Note: the PDK is modified. The flow below ran on ASAP7 with modified .lib files, in which the cells' delays, pin capacitances and power were randomly rescaled. The results are therefore not those of the original ASAP7. The other PDK files (.lef, .gds, wire RC) are unchanged.

$ cat config.mk
export PLATFORM = asap7
export DESIGN_NAME = muldiv_unit
export DESIGN_NICKNAME = d
export VERILOG_FILES = /design/src/rtl/muldiv_unit.sv
export SDC_FILE = /design/constraint.sdc
export NUM_CORES = 1
export LEC_CHECK = 0
export BC_NLDM_LIB_FILES = /design/modified/asap7sc7p5t_AO_RVT_FF_nldm_211120.lib /design/modified/asap7sc7p5t_INVBUF_RVT_FF_nldm_220122.lib /design/modified/asap7sc7p5t_OA_RVT_FF_nldm_211120.lib /design/modified/asap7sc7p5t_SIMPLE_RVT_FF_nldm_211120.lib /design/modified/asap7sc7p5t_SEQ_RVT_FF_nldm_220123.lib
export BUFFER_PORTS_ARGS = -buffer_cell BUFx2_ASAP7_75t_R
export CORE_MARGIN = 1
export CORE_UTILIZATION = 56
export CORNER = BC
export DETAILED_ROUTE_END_ITERATION = 16
export GPL_TIMING_DRIVEN = 0
export PLACE_DENSITY = 0.76
export SLEW_MARGIN = 20
export SYNTH_ARGS = -nofsm -noshare
export SYNTH_HDL_FRONTEND = slang
export SYNTH_SLANG_ARGS = --single-unit
$ cat constraint.sdc
# times in ps, capacitances in fF
create_clock -name clk -period 980 [get_ports clk]
set_clock_uncertainty 20 [all_clocks]
set_input_delay 147 -clock clk [delete_from_list [all_inputs] [get_ports clk]]
set_output_delay 147 -clock clk [all_outputs]
set_load 0.5 [all_outputs]
$ cat src/rtl/muldiv_unit.sv
// Iterative radix-2 multiply/divide unit: shift-add multiply, restoring divide, sign fix-up in ADJ.
// Optional macro MULDIV_EARLY_OUT_EN lets multiply stop once the remaining multiplier bits are zero.
module muldiv_unit #(
  parameter int WIDTH = 32
) (
  input  logic             clk,
  input  logic             reset,
  input  logic             start,
  input  logic [1:0]       op,
  input  logic [WIDTH-1:0] a,
  input  logic [WIDTH-1:0] b,
  output logic             busy,
  output logic             done,
  output logic             div_zero,
  output logic [WIDTH-1:0] hi,
  output logic [WIDTH-1:0] lo
);

  localparam int CW = $clog2(WIDTH + 1);

  typedef enum logic [1:0] {IDLE, CALC, ADJ} state_t;

  state_t             r_state;
  state_t             w_nextState;
  logic [CW-1:0]      r_count;
  logic               r_isDiv;
  logic               r_divZero;
  logic               r_negQ;
  logic               r_negR;
  logic [2*WIDTH-1:0] r_acc;
  logic [2*WIDTH-1:0] r_mcand;
  logic [WIDTH-1:0]   r_opB;

  logic               w_aNeg;
  logic               w_bNeg;
  logic [WIDTH-1:0]   w_aMag;
  logic [WIDTH-1:0]   w_bMag;
  logic               w_startDivZero;
  logic               w_lastStep;
  logic               w_inAdj;
  logic [WIDTH:0]     w_shift;
  logic [WIDTH-1:0]   w_diff;
  logic               w_ge;
  logic [2*WIDTH-1:0] w_divAcc;
  logic [2*WIDTH-1:0] w_prod;
  logic [WIDTH-1:0]   w_quo;
  logic [WIDTH-1:0]   w_rem;

  // op[0]=0 selects the signed flavour for both multiply and divide
  assign w_aNeg         = ~op[0] & a[WIDTH-1];
  assign w_bNeg         = ~op[0] & b[WIDTH-1];
  assign w_aMag         = w_aNeg ? (~a + 1'b1) : a;
  assign w_bMag         = w_bNeg ? (~b + 1'b1) : b;
  assign w_startDivZero = op[1] & (b == '0);

  // Restoring step: the high half of r_acc is the partial remainder, the low half shifts dividend out and quotient in
  assign w_shift  = {r_acc[2*WIDTH-1:WIDTH], r_acc[WIDTH-1]};
  assign w_ge     = (w_shift >= {1'b0, r_opB});
  assign w_diff   = w_shift[WIDTH-1:0] - r_opB;
  assign w_divAcc = w_ge ? {w_diff, r_acc[WIDTH-2:0], 1'b1}
                         : {w_shift[WIDTH-1:0], r_acc[WIDTH-2:0], 1'b0};

  assign w_prod = r_negQ ? (~r_acc + 1'b1) : r_acc;
  assign w_quo  = r_negQ ? (~r_acc[WIDTH-1:0] + 1'b1) : r_acc[WIDTH-1:0];
  assign w_rem  = r_negR ? (~r_acc[2*WIDTH-1:WIDTH] + 1'b1) : r_acc[2*WIDTH-1:WIDTH];

`ifdef MULDIV_EARLY_OUT_EN
  assign w_lastStep = (r_count == CW'(1)) || (!r_isDiv && (r_opB[WIDTH-1:1] == '0));
`else
  assign w_lastStep = (r_count == CW'(1));
`endif

  always_ff @(posedge clk or posedge reset) begin
    if (reset) r_state <= IDLE;
    else       r_state <= w_nextState;
  end

  always_comb begin
    w_nextState = r_state;
    case (r_state)
      IDLE:    if (start) w_nextState = w_startDivZero ? ADJ : CALC;
      CALC:    if (w_lastStep) w_nextState = ADJ;
      ADJ:     w_nextState = IDLE;
      default: w_nextState = IDLE;
    endcase
  end

  always_comb begin
    busy    = (r_state != IDLE);
    w_inAdj = (r_state == ADJ);
  end

  always_ff @(posedge clk or posedge reset) begin
    if (reset) begin
      r_count   <= '0;
      r_isDiv   <= 1'b0;
      r_divZero <= 1'b0;
      r_negQ    <= 1'b0;
      r_negR    <= 1'b0;
      r_acc     <= '0;
      r_mcand   <= '0;
      r_opB     <= '0;
      done      <= 1'b0;
      div_zero  <= 1'b0;
      hi        <= '0;
      lo        <= '0;
    end else begin
      done     <= w_inAdj;
      div_zero <= w_inAdj & r_divZero;
      case (r_state)
        IDLE: begin
          if (start) begin
            r_isDiv   <= op[1];
            r_divZero <= w_startDivZero;
            r_negQ    <= w_aNeg ^ w_bNeg;
            r_negR    <= w_aNeg;
            r_acc     <= op[1] ? {{WIDTH{1'b0}}, w_aMag} : '0;
            r_mcand   <= {{WIDTH{1'b0}}, w_aMag};
            r_opB     <= w_bMag;
            r_count   <= CW'(WIDTH);
          end
        end
        CALC: begin
          r_count <= r_count - 1'b1;
          if (r_isDiv) begin
            r_acc <= w_divAcc;
          end else begin
            r_acc   <= r_acc + (r_opB[0] ? r_mcand : '0);
            r_mcand <= r_mcand << 1;
            r_opB   <= r_opB >> 1;
          end
        end
        ADJ: begin
          r_count <= '0;
          if (!r_divZero) begin
            if (r_isDiv) begin
              hi <= w_rem;
              lo <= w_quo;
            end else begin
              hi <= w_prod[2*WIDTH-1:WIDTH];
              lo <= w_prod[WIDTH-1:0];
            end
          end
        end
        default: ;
      endcase
    end
  end

endmodule

$ cat asap7_excerpts/config.mk
# From asap7/config.mk (excerpt)
# A value set with ?= is a default, which the design's own settings replace.
export DONT_USE_CELLS          = *x1p*_ASAP7* *xp*_ASAP7*
export DONT_USE_CELLS          += SDF* ICG*
export MIN_ROUTING_LAYER       ?= M2
export MIN_CLK_ROUTING_LAYER   ?= M4
export MAX_ROUTING_LAYER       ?= M7
$ cat asap7_excerpts/tech.lef
# From asap7/lef/asap7_tech_1x_201209.lef (excerpt)
LAYER M2
  TYPE ROUTING ;
  DIRECTION HORIZONTAL ;
  WIDTH 0.018 ;
  PITCH 0.045 0.036 ;
END M2
LAYER M3
  TYPE ROUTING ;
  DIRECTION VERTICAL ;
  PITCH 0.036 ;
  WIDTH 0.018 ;
END M3
LAYER M4
  TYPE ROUTING ;
  DIRECTION HORIZONTAL ;
  PITCH 0.048 ;
  WIDTH 0.024 ;
END M4
LAYER M5
  TYPE ROUTING ;
  DIRECTION VERTICAL ;
  PITCH 0.048 ;
  WIDTH 0.024 ;
END M5
LAYER M6
  TYPE ROUTING ;
  DIRECTION HORIZONTAL ;
  PITCH 0.064 ;
  WIDTH 0.032 ;
END M6
LAYER M7
  TYPE ROUTING ;
  DIRECTION VERTICAL ;
  PITCH 0.064 ;
  WIDTH 0.032 ;
  TYPE ROUTING ;
  DIRECTION VERTICAL ;
END M7
# From asap7/lef/asap7sc7p5t_28_R_1x_220121a.lef (excerpt)
SITE asap7sc7p5t
  CLASS CORE ;
  SIZE 0.054 BY 0.270 ;
END asap7sc7p5t
$ cat asap7_excerpts/setRC.tcl
# From asap7/setRC.tcl (excerpt)
# Resistance in kohm and capacitance in fF, per um of wire. Final timing uses extracted values instead.
set_layer_rc -layer M2 -resistance 4.62311E-02 -capacitance 1.84542E-01
set_layer_rc -layer M3 -resistance 3.63251E-02 -capacitance 1.53955E-01
set_layer_rc -layer M4 -resistance 2.03083E-02 -capacitance 1.89434E-01
set_layer_rc -layer M5 -resistance 1.93005E-02 -capacitance 1.71593E-01
set_layer_rc -layer M6 -resistance 1.18619E-02 -capacitance 1.76146E-01
set_layer_rc -layer M7 -resistance 1.25311E-02 -capacitance 1.47030E-01
set_wire_rc -signal -resistance 3.23151E-02 -capacitance 1.73323E-01
set_wire_rc -clock -resistance 5.13971E-02 -capacitance 1.44549E-01
$ cat asap7_excerpts/modified/cells.lib
/* modified .lib (not the original values) */
/* An excerpt, not the whole library; the values are the modified ones that the flow read. Cells:
   for some kinds of gate, the type with the most instances after synthesis. Some cells of the worst
   setup path after synthesis are included. Delay tables are given for some arcs of that path, cut
   to the rows and columns near its slews and loads. Of an arc's conditions, only those that set its
   delay on the path are kept. The other tables are samples, cut to their first index points. All
   files have the units and conditions of the first. Everything else is left out. */
/* /design/modified/asap7sc7p5t_AO_RVT_FF_nldm_211120.lib (modified) */
library (asap7sc7p5t_AO_RVT_FF_nldm_211120) {
  delay_model : table_lookup;
  capacitive_load_unit (1,ff);
  leakage_power_unit : "1pW";
  time_unit : "1ps";
  voltage_unit : "1V";
  nom_voltage : 0.77;
  lu_table_template (delay_template_7x7_x1) {
    variable_1 : input_net_transition;
    variable_2 : total_output_net_capacitance;
  }
  power_lut_template (power_template_7x7_x1) {
    variable_1 : input_transition_time;
    variable_2 : total_output_net_capacitance;
  }
  cell (AO21x1_ASAP7_75t_R) {
    area : 0.08748;
    leakage_power () {
      value : 172.232;
    }
    pin (Y) {
      direction : output;
      function : "(A1 * A2) + (B)";
      internal_power () {
        related_pin : "B";
        when : "(!A1 * !A2)";
        rise_power (power_template_7x7_x1) {
          index_1 ("5, 10, 20");
          index_2 ("0.72, 1.44, 2.88");
          values ( \
            "0.0971591, 0.10173, 0.105694", \
            "0.092494, 0.0962551, 0.100358", \
            "0.0897624, 0.0931718, 0.0975047" \
          );
        }
      }
    }
    pin (A1) {
      direction : input;
      capacitance : 0.731609;
    }
    pin (A2) {
      direction : input;
      capacitance : 0.748324;
    }
    pin (B) {
      direction : input;
      capacitance : 0.748666;
    }
  }
  cell (AO31x2_ASAP7_75t_R) {
    area : 0.23328;
    pin (Y) {
      direction : output;
      function : "(A1 * A2 * A3) + (B)";
      timing () {
        related_pin : "A1";
        timing_sense : positive_unate;
        timing_type : combinational;
        cell_rise (delay_template_7x7_x1) {
          index_1 ("5, 10, 20");
          index_2 ("2.88, 5.76");
          values ( \
            "22.5758, 28.0991", \
            "24.3365, 29.7801", \
            "27.4659, 32.9901" \
          );
        }
      }
    }
    pin (A1) {
      direction : input;
      capacitance : 1.4592;
    }
    pin (A2) {
      direction : input;
      capacitance : 1.36605;
    }
    pin (A3) {
      direction : input;
      capacitance : 1.35417;
    }
    pin (B) {
      direction : input;
      capacitance : 1.17525;
    }
  }
  cell (AO32x1_ASAP7_75t_R) {
    area : 0.11664;
    pin (Y) {
      direction : output;
      function : "(A1 * A2 * A3) + (B1 * B2)";
      timing () {
        related_pin : "A2";
        timing_sense : positive_unate;
        timing_type : combinational;
        when : "(A1 * A3 * !B1 * !B2)";
        cell_rise (delay_template_7x7_x1) {
          index_1 ("10, 20");
          index_2 ("0.72, 1.44");
          values ( \
            "22.4695, 25.651", \
            "24.9708, 28.1592" \
          );
        }
      }
    }
    pin (A1) {
      direction : input;
      capacitance : 0.656001;
    }
    pin (A2) {
      direction : input;
      capacitance : 0.55429;
    }
    pin (A3) {
      direction : input;
      capacitance : 0.610589;
    }
    pin (B1) {
      direction : input;
      capacitance : 0.573373;
    }
    pin (B2) {
      direction : input;
      capacitance : 0.522845;
    }
  }
}
/* /design/modified/asap7sc7p5t_INVBUF_RVT_FF_nldm_220122.lib (modified) */
library (asap7sc7p5t_INVBUF_RVT_FF_nldm_211120) {
  lu_table_template (delay_template_7x7_x1) {
    variable_1 : input_net_transition;
    variable_2 : total_output_net_capacitance;
  }
  cell (BUFx2_ASAP7_75t_R) {
    area : 0.0729;
    leakage_power () {
      value : 142.645;
    }
    pin (Y) {
      direction : output;
      function : "A";
    }
    pin (A) {
      direction : input;
      capacitance : 0.484715;
    }
  }
  cell (BUFx6f_ASAP7_75t_R) {
    area : 0.1458;
    pin (Y) {
      direction : output;
      function : "A";
      timing () {
        related_pin : "A";
        timing_sense : positive_unate;
        timing_type : combinational;
        cell_rise (delay_template_7x7_x1) {
          index_1 ("5, 10, 20, 40");
          index_2 ("2.88, 5.76, 11.52, 23.04");
          values ( \
            "12.5212, 14.4237, 17.7137, 23.7563", \
            "14.2858, 16.1787, 19.4402, 25.4803", \
            "17.1252, 19.0401, 22.3157, 28.3924", \
            "21.0152, 22.9837, 26.3414, 32.416" \
          );
        }
      }
    }
    pin (A) {
      direction : input;
      capacitance : 1.11985;
    }
  }
  cell (INVx1_ASAP7_75t_R) {
    area : 0.04374;
    leakage_power () {
      value : 53.8167;
    }
    pin (Y) {
      direction : output;
      function : "!A";
      timing () {
        related_pin : "A";
        timing_sense : negative_unate;
        timing_type : combinational;
        cell_rise (delay_template_7x7_x1) {
          index_1 ("20, 40");
          index_2 ("0.72, 1.44, 2.88");
          values ( \
            "6.60162, 8.7815, 12.2165", \
            "8.80278, 11.6935, 16.2949" \
          );
        }
      }
    }
    pin (A) {
      direction : input;
      capacitance : 0.779436;
    }
  }
}
/* /design/modified/asap7sc7p5t_OA_RVT_FF_nldm_211120.lib (modified) */
library (asap7sc7p5t_OA_RVT_FF_nldm_211120) {
  lu_table_template (delay_template_7x7_x1) {
    variable_1 : input_net_transition;
    variable_2 : total_output_net_capacitance;
  }
  cell (OA21x2_ASAP7_75t_R) {
    area : 0.10206;
    leakage_power () {
      value : 267.568;
    }
    pin (Y) {
      direction : output;
      function : "(A1 * B) + (A2 * B)";
      timing () {
        related_pin : "A1";
        timing_sense : positive_unate;
        timing_type : combinational;
        cell_rise (delay_template_7x7_x1) {
          index_1 ("5, 10, 20");
          index_2 ("1.44, 2.88");
          values ( \
            "13.7287, 15.95", \
            "15.0115, 17.2333", \
            "17.471, 19.6699" \
          );
        }
      }
    }
    pin (A1) {
      direction : input;
      capacitance : 0.476135;
    }
    pin (A2) {
      direction : input;
      capacitance : 0.499337;
    }
    pin (B) {
      direction : input;
      capacitance : 0.489967;
    }
  }
}
/* /design/modified/asap7sc7p5t_SIMPLE_RVT_FF_nldm_211120.lib (modified) */
library (asap7sc7p5t_SIMPLE_RVT_FF_nldm_250407) {
  lu_table_template (delay_template_7x7) {
    variable_1 : input_net_transition;
    variable_2 : total_output_net_capacitance;
  }
  power_lut_template (power_template_7x7) {
    variable_1 : input_transition_time;
    variable_2 : total_output_net_capacitance;
  }
  cell (AND2x2_ASAP7_75t_R) {
    area : 0.08748;
    cell_leakage_power : 139.826;
    leakage_power () {
      value : 139.826;
    }
    pin (Y) {
      direction : output;
      function : "(A * B)";
      timing () {
        related_pin : "A";
        timing_sense : positive_unate;
        timing_type : combinational;
        cell_rise (delay_template_7x7) {
          index_1 ("5, 10");
          index_2 ("1.44, 2.88, 5.76");
          values ( \
            "10.4085, 12.1907, 15.2651", \
            "11.1032, 12.8837, 15.9541" \
          );
        }
      }
    }
    pin (A) {
      direction : input;
      capacitance : 0.571182;
    }
    pin (B) {
      direction : input;
      capacitance : 0.582781;
    }
  }
  cell (FAx1_ASAP7_75t_R) {
    area : 0.20412;
    pin (CON) {
      direction : output;
      function : "(!A * !B) + (!A * !CI) + (!B * !CI)";
      timing () {
        related_pin : "B";
        timing_sense : negative_unate;
        timing_type : combinational;
        when : "(A * !CI)";
        cell_fall (delay_template_7x7) {
          index_1 ("5, 10");
          index_2 ("1.44, 2.88");
          values ( \
            "17.1842, 23.8305", \
            "18.7878, 25.4709" \
          );
        }
      }
    }
    pin (SN) {
      direction : output;
      function : "(A * B * !CI) + (A * !B * CI) + (!A * B * CI) + (!A * !B * !CI)";
    }
    pin (A) {
      direction : input;
      capacitance : 2.00241;
    }
    pin (B) {
      direction : input;
      capacitance : 2.19714;
    }
    pin (CI) {
      direction : input;
      capacitance : 1.61826;
    }
  }
  cell (MAJx2_ASAP7_75t_R) {
    area : 0.13122;
    cell_leakage_power : 154.888;
    leakage_power () {
      value : 154.888;
    }
    pin (Y) {
      direction : output;
      function : "(A * B) + (A * C) + (B * C)";
    }
    pin (A) {
      direction : input;
      capacitance : 0.646887;
    }
    pin (B) {
      direction : input;
      capacitance : 1.22569;
    }
    pin (C) {
      direction : input;
      capacitance : 1.05552;
    }
  }
  cell (NAND2x1_ASAP7_75t_R) {
    area : 0.08748;
    cell_leakage_power : 78.8646;
    leakage_power () {
      value : 78.8646;
    }
    pin (Y) {
      direction : output;
      function : "(!A) + (!B)";
      timing () {
        related_pin : "A";
        timing_sense : negative_unate;
        timing_type : combinational;
        cell_rise (delay_template_7x7) {
          index_1 ("5, 10");
          index_2 ("0.72, 1.44");
          values ( \
            "8.68553, 10.9281", \
            "10.5213, 12.7772" \
          );
        }
      }
    }
    pin (A) {
      direction : input;
      capacitance : 0.917133;
    }
    pin (B) {
      direction : input;
      capacitance : 0.918467;
    }
  }
  cell (NOR2x1_ASAP7_75t_R) {
    area : 0.08748;
    cell_leakage_power : 61.011;
    leakage_power () {
      value : 61.011;
    }
    pin (Y) {
      direction : output;
      function : "(!A * !B)";
      timing () {
        related_pin : "A";
        timing_sense : negative_unate;
        timing_type : combinational;
        cell_rise (delay_template_7x7) {
          index_1 ("5, 10");
          index_2 ("0.72, 1.44, 2.88");
          values ( \
            "7.07036, 9.03887, 12.889", \
            "8.34035, 10.3717, 14.2411" \
          );
        }
      }
    }
    pin (A) {
      direction : input;
      capacitance : 0.926024;
    }
    pin (B) {
      direction : input;
      capacitance : 0.938561;
    }
  }
  cell (OR3x1_ASAP7_75t_R) {
    area : 0.08748;
    cell_leakage_power : 169.64;
    leakage_power () {
      value : 169.64;
    }
    pin (Y) {
      direction : output;
      function : "(A) + (B) + (C)";
      timing () {
        related_pin : "C";
        timing_sense : positive_unate;
        timing_type : combinational;
        cell_rise (delay_template_7x7) {
          index_1 ("5, 10, 20");
          index_2 ("0.72, 1.44, 2.88");
          values ( \
            "7.73786, 9.24221, 12.0373", \
            "8.81202, 10.3083, 13.1057", \
            "10.4649, 11.9822, 14.7951" \
          );
        }
      }
    }
    pin (A) {
      direction : input;
      capacitance : 0.705991;
    }
    pin (B) {
      direction : input;
      capacitance : 0.662242;
    }
    pin (C) {
      direction : input;
      capacitance : 0.697969;
    }
  }
  cell (TIEHIx1_ASAP7_75t_R) {
    area : 0.04374;
    cell_leakage_power : 1.26268;
    leakage_power () {
      value : 1.26268;
    }
    pin (H) {
      direction : output;
      function : "1";
    }
  }
  cell (XNOR2x2_ASAP7_75t_R) {
    area : 0.16038;
    cell_leakage_power : 200.675;
    leakage_power () {
      value : 200.675;
    }
    pin (Y) {
      direction : output;
      function : "(A * B) + (!A * !B)";
      timing () {
        related_pin : "A";
        timing_sense : non_unate;
        timing_type : combinational;
        cell_rise (delay_template_7x7) {
          index_1 ("5, 10, 20");
          index_2 ("1.44, 2.88");
          values ( \
            "20.7353, 23.0027", \
            "21.8907, 24.1635", \
            "23.9129, 26.1828" \
          );
        }
      }
      internal_power () {
        related_pin : "B";
        rise_power (power_template_7x7) {
          index_1 ("5, 10");
          index_2 ("1.44, 2.88");
          values ( \
            "1.20438, 1.22339", \
            "1.19288, 1.21075" \
          );
        }
      }
    }
    pin (A) {
      direction : input;
      capacitance : 0.887437;
    }
    pin (B) {
      direction : input;
      capacitance : 0.831759;
    }
  }
}
/* /design/modified/asap7sc7p5t_SEQ_RVT_FF_nldm_220123.lib (modified) */
library (asap7sc7p5t_SEQ_RVT_FF_nldm_220123) {
  lu_table_template (delay_template_7x7) {
    variable_1 : input_net_transition;
    variable_2 : total_output_net_capacitance;
  }
  power_lut_template (passive_power_template_7x1) {
    variable_1 : input_transition_time;
  }
  cell (DFFASRHQNx1_ASAP7_75t_R) {
    area : 0.37908;
    leakage_power () {
      value : 429.01;
    }
    pin (QN) {
      direction : output;
      function : "IQN";
      timing () {
        related_pin : "CLK";
        timing_sense : non_unate;
        timing_type : rising_edge;
        cell_rise (delay_template_7x7) {
          index_1 ("5, 10, 20");
          index_2 ("0.72, 1.44");
          values ( \
            "46.5493, 50.9995", \
            "48.4583, 52.9213", \
            "51.8702, 56.3336" \
          );
        }
      }
    }
    pin (CLK) {
      direction : input;
      capacitance : 0.603782;
      internal_power () {
        when : "(!D * !RESETN * !SETN * !QN)";
        rise_power (passive_power_template_7x1) {
          index_1 ("5, 10, 20");
          values ( \
            "0.444885, 0.438448, 0.432213" \
          );
        }
      }
    }
    pin (D) {
      direction : input;
      capacitance : 0.748115;
    }
    pin (RESETN) {
      direction : input;
      capacitance : 0.963491;
    }
    pin (SETN) {
      direction : input;
      capacitance : 1.39735;
    }
    ff (IQN,IQNN) {
      clear : "!SETN";
      clocked_on : "CLK";
      next_state : "!D";
      preset : "!RESETN";
    }
  }
}
The following results are with the modified .lib, not the original.
Yosys cells after proc, flatten, opt, wreduce, memory -nomap -nowiden. Cells that the tools add are included.

Register bits: 238. Bits of input ports: 69. Output and inout port bits: 67.

Add/sub/neg operators: 8. Magnitude comparators: 1. Equality and inequality tests: 6. Mux-type cells: 25. Bitwise operators: 12. Reductions and logical operators: 11.

Operators with widths (count): two-way mux 64 bit (7); two-way mux 32 bit (9); case mux 64 bit (2 select lines) (2); adder 32 x 1 -> 32 bit, second input constant (4); inverter 32 bit (4); adder 64 x 1 -> 64 bit, second input constant (1); adder 64 bit (1); inverter 64 bit (1); case mux 32 bit (2 select lines) (1); >= comparator 33 x 32 -> 1 bit (1); logical NOT 32 bit (1); subtractor 32 bit (1); case mux 6 bit (3 select lines) (1); AND reduction 2 bit (5); equality test 6 x 1 -> 1 bit, second input constant (1); two-way mux 2 bit (3); two-way mux 6 bit (1); != test 2 bit, second input constant (3); subtractor 6 x 1 -> 6 bit, second input constant (1); bitwise AND 1 bit (4); case mux 2 bit (2 select lines) (1); nonzero test 2 bit (2); AND reduction 3 bit (1); nonzero test 3 bit (1); 5 further kinds (6).

Logic depth before layout (Yosys ltp).
Depth in word-level cells: 6. Mapped depth: 21. Gate-level depth less buffers: 13.

Worst setup path before layout. OpenSTA, ideal clock, no wires.

Path type: register to register. Start point: register r_opB[0]. End point: register r_acc[56]. Setup time: 18.3 ps. Arrival time: 484.6 ps. Data required time: 941.7 ps. Setup slack: 457.0 ps. Cell stages (with the launch flop): 21. Path buffers: 8. Period minus slack after synthesis: 523.0 ps. Path through: DFFASRHQNx1 > BUFx6f > BUFx6f > BUFx3 > BUFx3 > BUFx3 > BUFx3 > BUFx2 > BUFx2 > OR2x2 > FAx1 > INVx1 > AO21x1 > OR2x2 > AO31x2 > AO211x2 > AO21x2 > AO31x2 > AO21x1 > AO32x1 > OR3x1.

Longest elaborated chain between the ends: 4. Elaborated cells between the ends (all ways): 7. Classes of those cells: 2 x add/sub; 1 x order compare; 4 x mux.

Ends and longest elaborated chain: start: declaration (RTL line 32) `logic [WIDTH-1:0] r_opB;`; start signal: assignment (RTL line 119) `r_opB <= w_bMag;`; start signal: assignment (RTL line 130) `r_opB <= r_opB >> 1;`; two-way mux 64 bit, or another cell as far along (RTL line 128) `r_acc <= r_acc + (r_opB[0] ? r_mcand : '0);`; adder 64 bit or two-way mux 64 bit (tied branches) (RTL line 128, 60); two-way mux 64 bit * (RTL line 125) `if (r_isDiv) begin`; case mux 64 bit (2 select lines) * (RTL line 110) `case (r_state)`; end signal: assignment (RTL line 117) `r_acc <= op[1] ? {{WIDTH{1'b0}}, w_aMag} : '0;`; end signal: assignment (RTL line 126) `r_acc <= w_divAcc;`; end signal: assignment (RTL line 128); end: declaration (RTL line 30) `logic [2*WIDTH-1:0] r_acc;`.

Mark *: on every way between the ends. The rest lies on a longest branch, timed or not. A chain may end at the register's enable or synchronous reset.

Worst setup path after layout. Same ends and word-level chain as after synthesis.

Use of the excerpt's cells after synthesis.
Cells by type: AO21x1 (count 308, area of all instances 26.944 sq um); XNOR2x2 (count 292, area of all instances 46.831 sq um); BUFx2 (count 280, area of all instances 20.412 sq um); INVx1 (count 251, area of all instances 10.979 sq um); DFFASRHQNx1 (count 238, area of all instances 90.221 sq um); OA21x2 (count 205, area of all instances 20.922 sq um); AND2x2 (count 185, area of all instances 16.184 sq um); OR3x1 (count 164, area of all instances 14.347 sq um); NOR2x1 (count 143, area of all instances 12.510 sq um); NAND2x1 (count 112, area of all instances 9.798 sq um); MAJx2 (count 67, area of all instances 8.792 sq um); AO32x1 (count 44, area of all instances 5.132 sq um); AO31x2 (count 22, area of all instances 5.132 sq um); BUFx6f (count 3, area of all instances 0.437 sq um); FAx1 (count 2, area of all instances 0.408 sq um); TIEHIx1 (count 1, area of all instances 0.044 sq um); types not in the excerpt (30) (count 956, area of all instances 115.182 sq um); total (count 3273, area of all instances 404.274 sq um).

Slew, load and delay along the worst setup path after synthesis. OpenSTA, ideal clock, no wires.

Path type: register to register. Launch clock arrival: 0.0 ps.

Arcs: DFFASRHQNx1 (timing arc CLK -> QN, edges rise -> rise, input slew 0.0 ps, output load 1.12 fF, arc delay 47.1 ps); BUFx6f (timing arc A -> Y, edges rise -> rise, input slew 20.4 ps, output load 6.52 fF, arc delay 19.6 ps); BUFx6f (timing arc A -> Y, edges rise -> rise, input slew 11.4 ps, output load 6.31 fF, arc delay 16.9 ps); BUFx3 (timing arc A -> Y, edges rise -> rise, input slew 10.9 ps, output load 8.15 fF, arc delay 22.5 ps); BUFx3 (timing arc A -> Y, edges rise -> rise, input slew 21.7 ps, output load 8.34 fF, arc delay 25.8 ps); BUFx3 (timing arc A -> Y, edges rise -> rise, input slew 22.3 ps, output load 7.95 fF, arc delay 25.6 ps); BUFx3 (timing arc A -> Y, edges rise -> rise, input slew 21.5 ps, output load 6.19 fF, arc delay 23.6 ps); BUFx2 (timing arc A -> Y, edges rise -> rise, input slew 17.6 ps, output load 7.72 fF, arc delay 28.5 ps); BUFx2 (timing arc A -> Y, edges rise -> rise, input slew 28.9 ps, output load 8.56 fF, arc delay 32.4 ps); OR2x2 (timing arc A -> Y, edges rise -> rise, input slew 31.9 ps, output load 2.19 fF, arc delay 16.0 ps); FAx1 (timing arc B -> CON, edges rise -> fall, input slew 7.7 ps, output load 1.53 fF, arc delay 18.5 ps); INVx1 (timing arc A -> Y, edges fall -> rise, input slew 31.0 ps, output load 2.66 fF, arc delay 13.8 ps); AO21x1 (timing arc A2 -> Y, edges rise -> rise, input slew 17.5 ps, output load 0.61 fF, arc delay 18.9 ps); OR2x2 (timing arc A -> Y, edges rise -> rise, input slew 9.6 ps, output load 2.01 fF, arc delay 11.8 ps); AO31x2 (timing arc A1 -> Y, edges rise -> rise, input slew 6.8 ps, output load 4.54 fF, arc delay 26.4 ps); AO211x2 (timing arc A1 -> Y, edges rise -> rise, input slew 23.5 ps, output load 2.16 fF, arc delay 34.2 ps); AO21x2 (timing arc A2 -> Y, edges rise -> rise, input slew 14.8 ps, output load 2.01 fF, arc delay 23.7 ps); AO31x2 (timing arc A3 -> Y, edges rise -> rise, input slew 12.9 ps, output load 2.22 fF, arc delay 23.1 ps); AO21x1 (timing arc A2 -> Y, edges rise -> rise, input slew 15.1 ps, output load 1.71 fF, arc delay 22.6 ps); AO32x1 (timing arc A2 -> Y, edges rise -> rise, input slew 17.0 ps, output load 0.68 fF, arc delay 24.1 ps); OR3x1 (timing arc C -> Y, edges rise -> rise, input slew 12.7 ps, output load 0.75 fF, arc delay 9.3 ps).

Arrival time: 484.6 ps. Data required time: 941.7 ps. Setup slack: 457.0 ps.

The following results are with the modified .lib, not the original.
==> flow_metrics.py <==
metrics = {
    "clock_network": {
        "cts_buffer_depth": 3,
        "cts_setup_buffers": 0,
        "cts_resized": 0,
        "numClockSinks": 238,
        "cts_tree": "built",
        "clockRootBuffer": "BUFx8",
        "clock_latency_ps": 77,
        "path_clk_slew_ps": 15,
        "cts-buffers-inserted": 18,
        "ctsHoldBuffers": 0,
        "htree_levels": 1,
    },
    "finish": {
        "fin_nets": 3738,
        "areaGrowthSynthToFinish_pct": 8.901,
        "antenna_cells": 0,
        "multi_input_area_um2": 280.0,
        "n_fill_cell": 4175,
        "regArea_um2": 90.22,
        "drive_gt1_frac": 0.4330,
    },
    "global_route": {
        "overflow": 0,
        "grt_pass1_wl_um": 18120,
        "grt_use_m4": 0.09659,
        "track_usage": 0.1791,
        "grt_max_degree": 50,
        "gr-usage-m2": 0.4246,
        "use_m3": 0.3360,
        "first_global_vias": 29150,
        "top_usage_layer": "M2",
    },
    "hold_path": {
        "hp-start": "r_count[4]",
        "holdPathEnd": "r_count[4]",
        "min-delay-path-class": "register to register",
        "whs_path_depth": 1,
    },
    "drt": {
        "dr_wl_m3_um": 5680,
        "post_drt_wl_per_cell_um": 3.284,
        "wl_m2_um": 4118,
        "ant_nets": 0,
        "drt-pass1-iter-count": 5,
        "wl_m4_um": 2775,
        "drcViolationCount": 0,
        "drt_iter0_drc": 1158,
        "drt-total-wl_um": 12890,
        "vias_per_cell": 8.940,
        "vias": 35090,
    },
    "power_and_ir_drop": {
        "ir_drop_v": 0.004383,
        "p_leak_nw": 491.6,
        "power_density_nw_per_um2": 12140,
    },
    "placed_design": {
        "dp_hpwl_um": 10440,
        "gp_congestion": 0.6813,
        "dpl_worst_slack_ps": 361.0,
        "port_buffers": 132,
    },
    "yosys": {
        "synth_compound_area_frac": 0.3019,
        "yosys_most_used_dff": "DFFASRHQNx1",
        "synthXorXnorAreaFrac": 0.1262,
        "synth_seq_area_share": 0.2232,
        "synthAdderAreaFrac": 0.02276,
        "ys.warnings.count": 1,
        "yosysUniqueCellTypes": 46,
        "syn_avg_cell_area_um2": 0.1235,
        "synth_comb_area_leader": "compound AO/OA/AOI/OAI gates",
        "netlist_instances": 3273,
        "async_flop_share": 1.000,
        "synthesis.area_um2": 404.3,
        "ys_ff_latch": 238,
        "yosys.area_share.simple": 0.2418,
    },
    "timing": {
        "rsz0062_at_grt": "false",
        "finalMaxSlewViolations": 0,
        "final.setup.tns_ps": 0,
        "hold_violations": 0,
        "holdWs_ps": 29.43,
        "slew_headroom": 0.5757,
        "period_needed_ps": 641.1,
        "worst_pin_slew_ps": 135.8,
        "worst_slack_ps": 338.9,
        "final.period_utilization": 0.6541,
        "setup_viol": 0,
        "max_freq_mhz": 1560,
    },
    "critical_path": {
        "reg2reg_to": "r_acc[56]",
        "cp_data_required_time_ps": 1016,
        "path_max_fanout": 10,
        "worst_ep_arrival_time_ps": 677,
        "worstReg2RegStart": "r_opB[0]",
        "worst-r2r-setup-slack_ps": 339,
        "cp-start-kind": "register",
        "reg2reg_depth": 20,
        "crit_type": "register to register",
        "end_kind": "register",
    },
    "job": {
        "drv_cap": 0,
    },
    "floorplan": {
        "coreArea_um2": 717.4,
        "dieArea_um2": 833.4,
        "io_pins": 136,
        "die_y_um": 28.87,
        "rows": 99,
        "initial_core_util": 0.5635,
        "dieWidth_um": 28.87,
    },
    "status": {
        "outcome": "finished, final reports clean",
    },
}
-- per-layer routing --
metal | up-vias | part of all wire
M7 | - | 0
M6 | 0 | 0.0036
M5 | 38 | 0.021
M4 | 348 | 0.22
M3 | 3715 | 0.44
M2 | 18840 | 0.32
M1 | 12150 | -
-- cells in the final DEF (no fill, tap or decap), types with 43 or more instances in the layout --
master | Yosys | final
OR2x2 | 140 | 140
INVx1 | 251 | 250
OR3x1 | 164 | 164
NAND2x1 | 112 | 112
OA21x2 | 205 | 205
AND3x1 | 130 | 130
AO221x1 | 64 | 64
AOI21x1 | 72 | 72
OAI21x1 | 58 | 58
OA211x2 | 93 | 93
XNOR2x2 | 292 | 292
BUFx2 | 280 | 412
TIEHIx1 | 1 | 238
AND4x1 | 43 | 43
OR4x1 | 70 | 70
DFFASRHQNx1 | 238 | 238
AO21x1 | 308 | 308
AO32x1 | 44 | 44
MAJx2 | 67 | 67
AND2x2 | 185 | 185
NOR2x1 | 143 | 143
-- power breakdown --
part / switching (mW) / internal (mW)
sequential: 0.0875 / 0.767
clock: 0.162 / 0.289
combinational: 2.01 / 2.03
-- flip-flops by register name, summed over array words and instances, names as in the netlist --
register   cells
r_negR         1
lo            32
hi            32
r_negQ         1
r_opB         32
r_divZero      1
r_state        2
r_mcand       64
r_count        6
r_acc         64
done           1
div_zero       1
r_isDiv        1
-- critical path, stage by stage, from the launching register on --
cell and delay (ps):
DFFASRHQNx1 55, BUFx6f 21, BUFx6f 20, BUFx3 26, BUFx3 34, BUFx3 35
BUFx3 32, BUFx2 37, BUFx2 47, OR2x2 21, FAx1 19, INVx1 15
AO21x1 21, OR2x2 12, AO31x2 29, AO211x2 39, AO21x2 28, AO31x2 28
AO21x1 26, AO32x1 25, OR3x1 10
-- cell type report --
cell class	instances	area share
Timing Repair Buffer	137	0.02550
Clock buffer	25	0.01523
Clock inverter	5	0.0009604
Inverter	251	0.02500
Tap cell	248	0.01643
Multi-Input combinational cell	2480	0.6360
Tie cell	238	0.02365
Buffer	303	0.05232
Sequential cell	238	0.2049
-- synth_stat cells (13+ instances only) --
| cell type | instances | area [um2] |
|---|---|---|
| AO211x2 | 25 | 5.832 |
| XNOR2x2 | 292 | 46.83 |
| NAND2x1 | 112 | 9.798 |
| OA21x2 | 205 | 20.92 |
| OR2x2 | 140 | 12.25 |
| MAJx2 | 67 | 8.792 |
| AND4x1 | 43 | 4.389 |
| XOR2x2 | 26 | 4.170 |
| AO31x2 | 22 | 5.132 |
| OR3x1 | 164 | 14.35 |
| AO33x2 | 13 | 1.895 |
| OAI21x1 | 58 | 6.765 |
| INVx1 | 251 | 10.98 |
| OA211x2 | 93 | 10.85 |
| DFFASRHQNx1 | 238 | 90.22 |
| AOI21x1 | 72 | 8.398 |
| OR4x1 | 70 | 7.144 |
| NOR2x1 | 143 | 12.51 |
| AO22x1 | 26 | 3.412 |
| OA22x2 | 21 | 3.062 |
| BUFx3 | 15 | 1.312 |
| AO21x1 | 308 | 26.94 |
| AND5x1 | 18 | 2.100 |
| BUFx2 | 280 | 20.41 |
| AO221x1 | 64 | 9.331 |
| OAI22x1 | 27 | 3.937 |
| OR5x1 | 30 | 3.499 |
| AOI211x1 | 13 | 2.274 |
| AO32x1 | 44 | 5.132 |
| NOR3x1 | 18 | 2.887 |
| OA31x2 | 16 | 3.499 |
| AND3x1 | 130 | 11.37 |
| AND2x2 | 185 | 16.18 |
-- cells by family (layout without fill, tap and decap cells) --
logic type / after synthesis / after routing
other cells: 1 / 238
buf+inv: 554 / 721
flops: 238 / 238
compound gates: 1032 / 1032
xor+xnor: 318 / 318
simple gates: 1061 / 1061
fa+ha+maj: 69 / 69
-- worst max-delay path by stage --
stage                     startpoint         to  slack [ps]  cells after the start
after detailed placement    r_opB[0]  r_acc[56]         361                     20
final                       r_opB[0]  r_acc[56]         339                     20
after floorplan                reset   div_zero         414                      1
after global routing        r_opB[0]  r_acc[56]         339                     20
after CTS                   r_opB[0]  r_acc[56]         353                     20
after global placement         reset  r_opB[24]         245                      2
-- metrics by stage --
stage	instances	utilization	area [um2]	total power [mW]
3_5_place_dp	3895	0.6038	433.1	4.815
5_1_grt	3925	0.6137	440.3	5.438
4_1_cts	3925	0.6137	440.3	5.262
3_3_place_gp	3890	0.6015	431.5	4.803
6_report	3925	0.6137	440.3	5.346
2_1_floorplan	3510	-	414.6	4.223
Note: power is estimated with default switching activity, not from simulation.
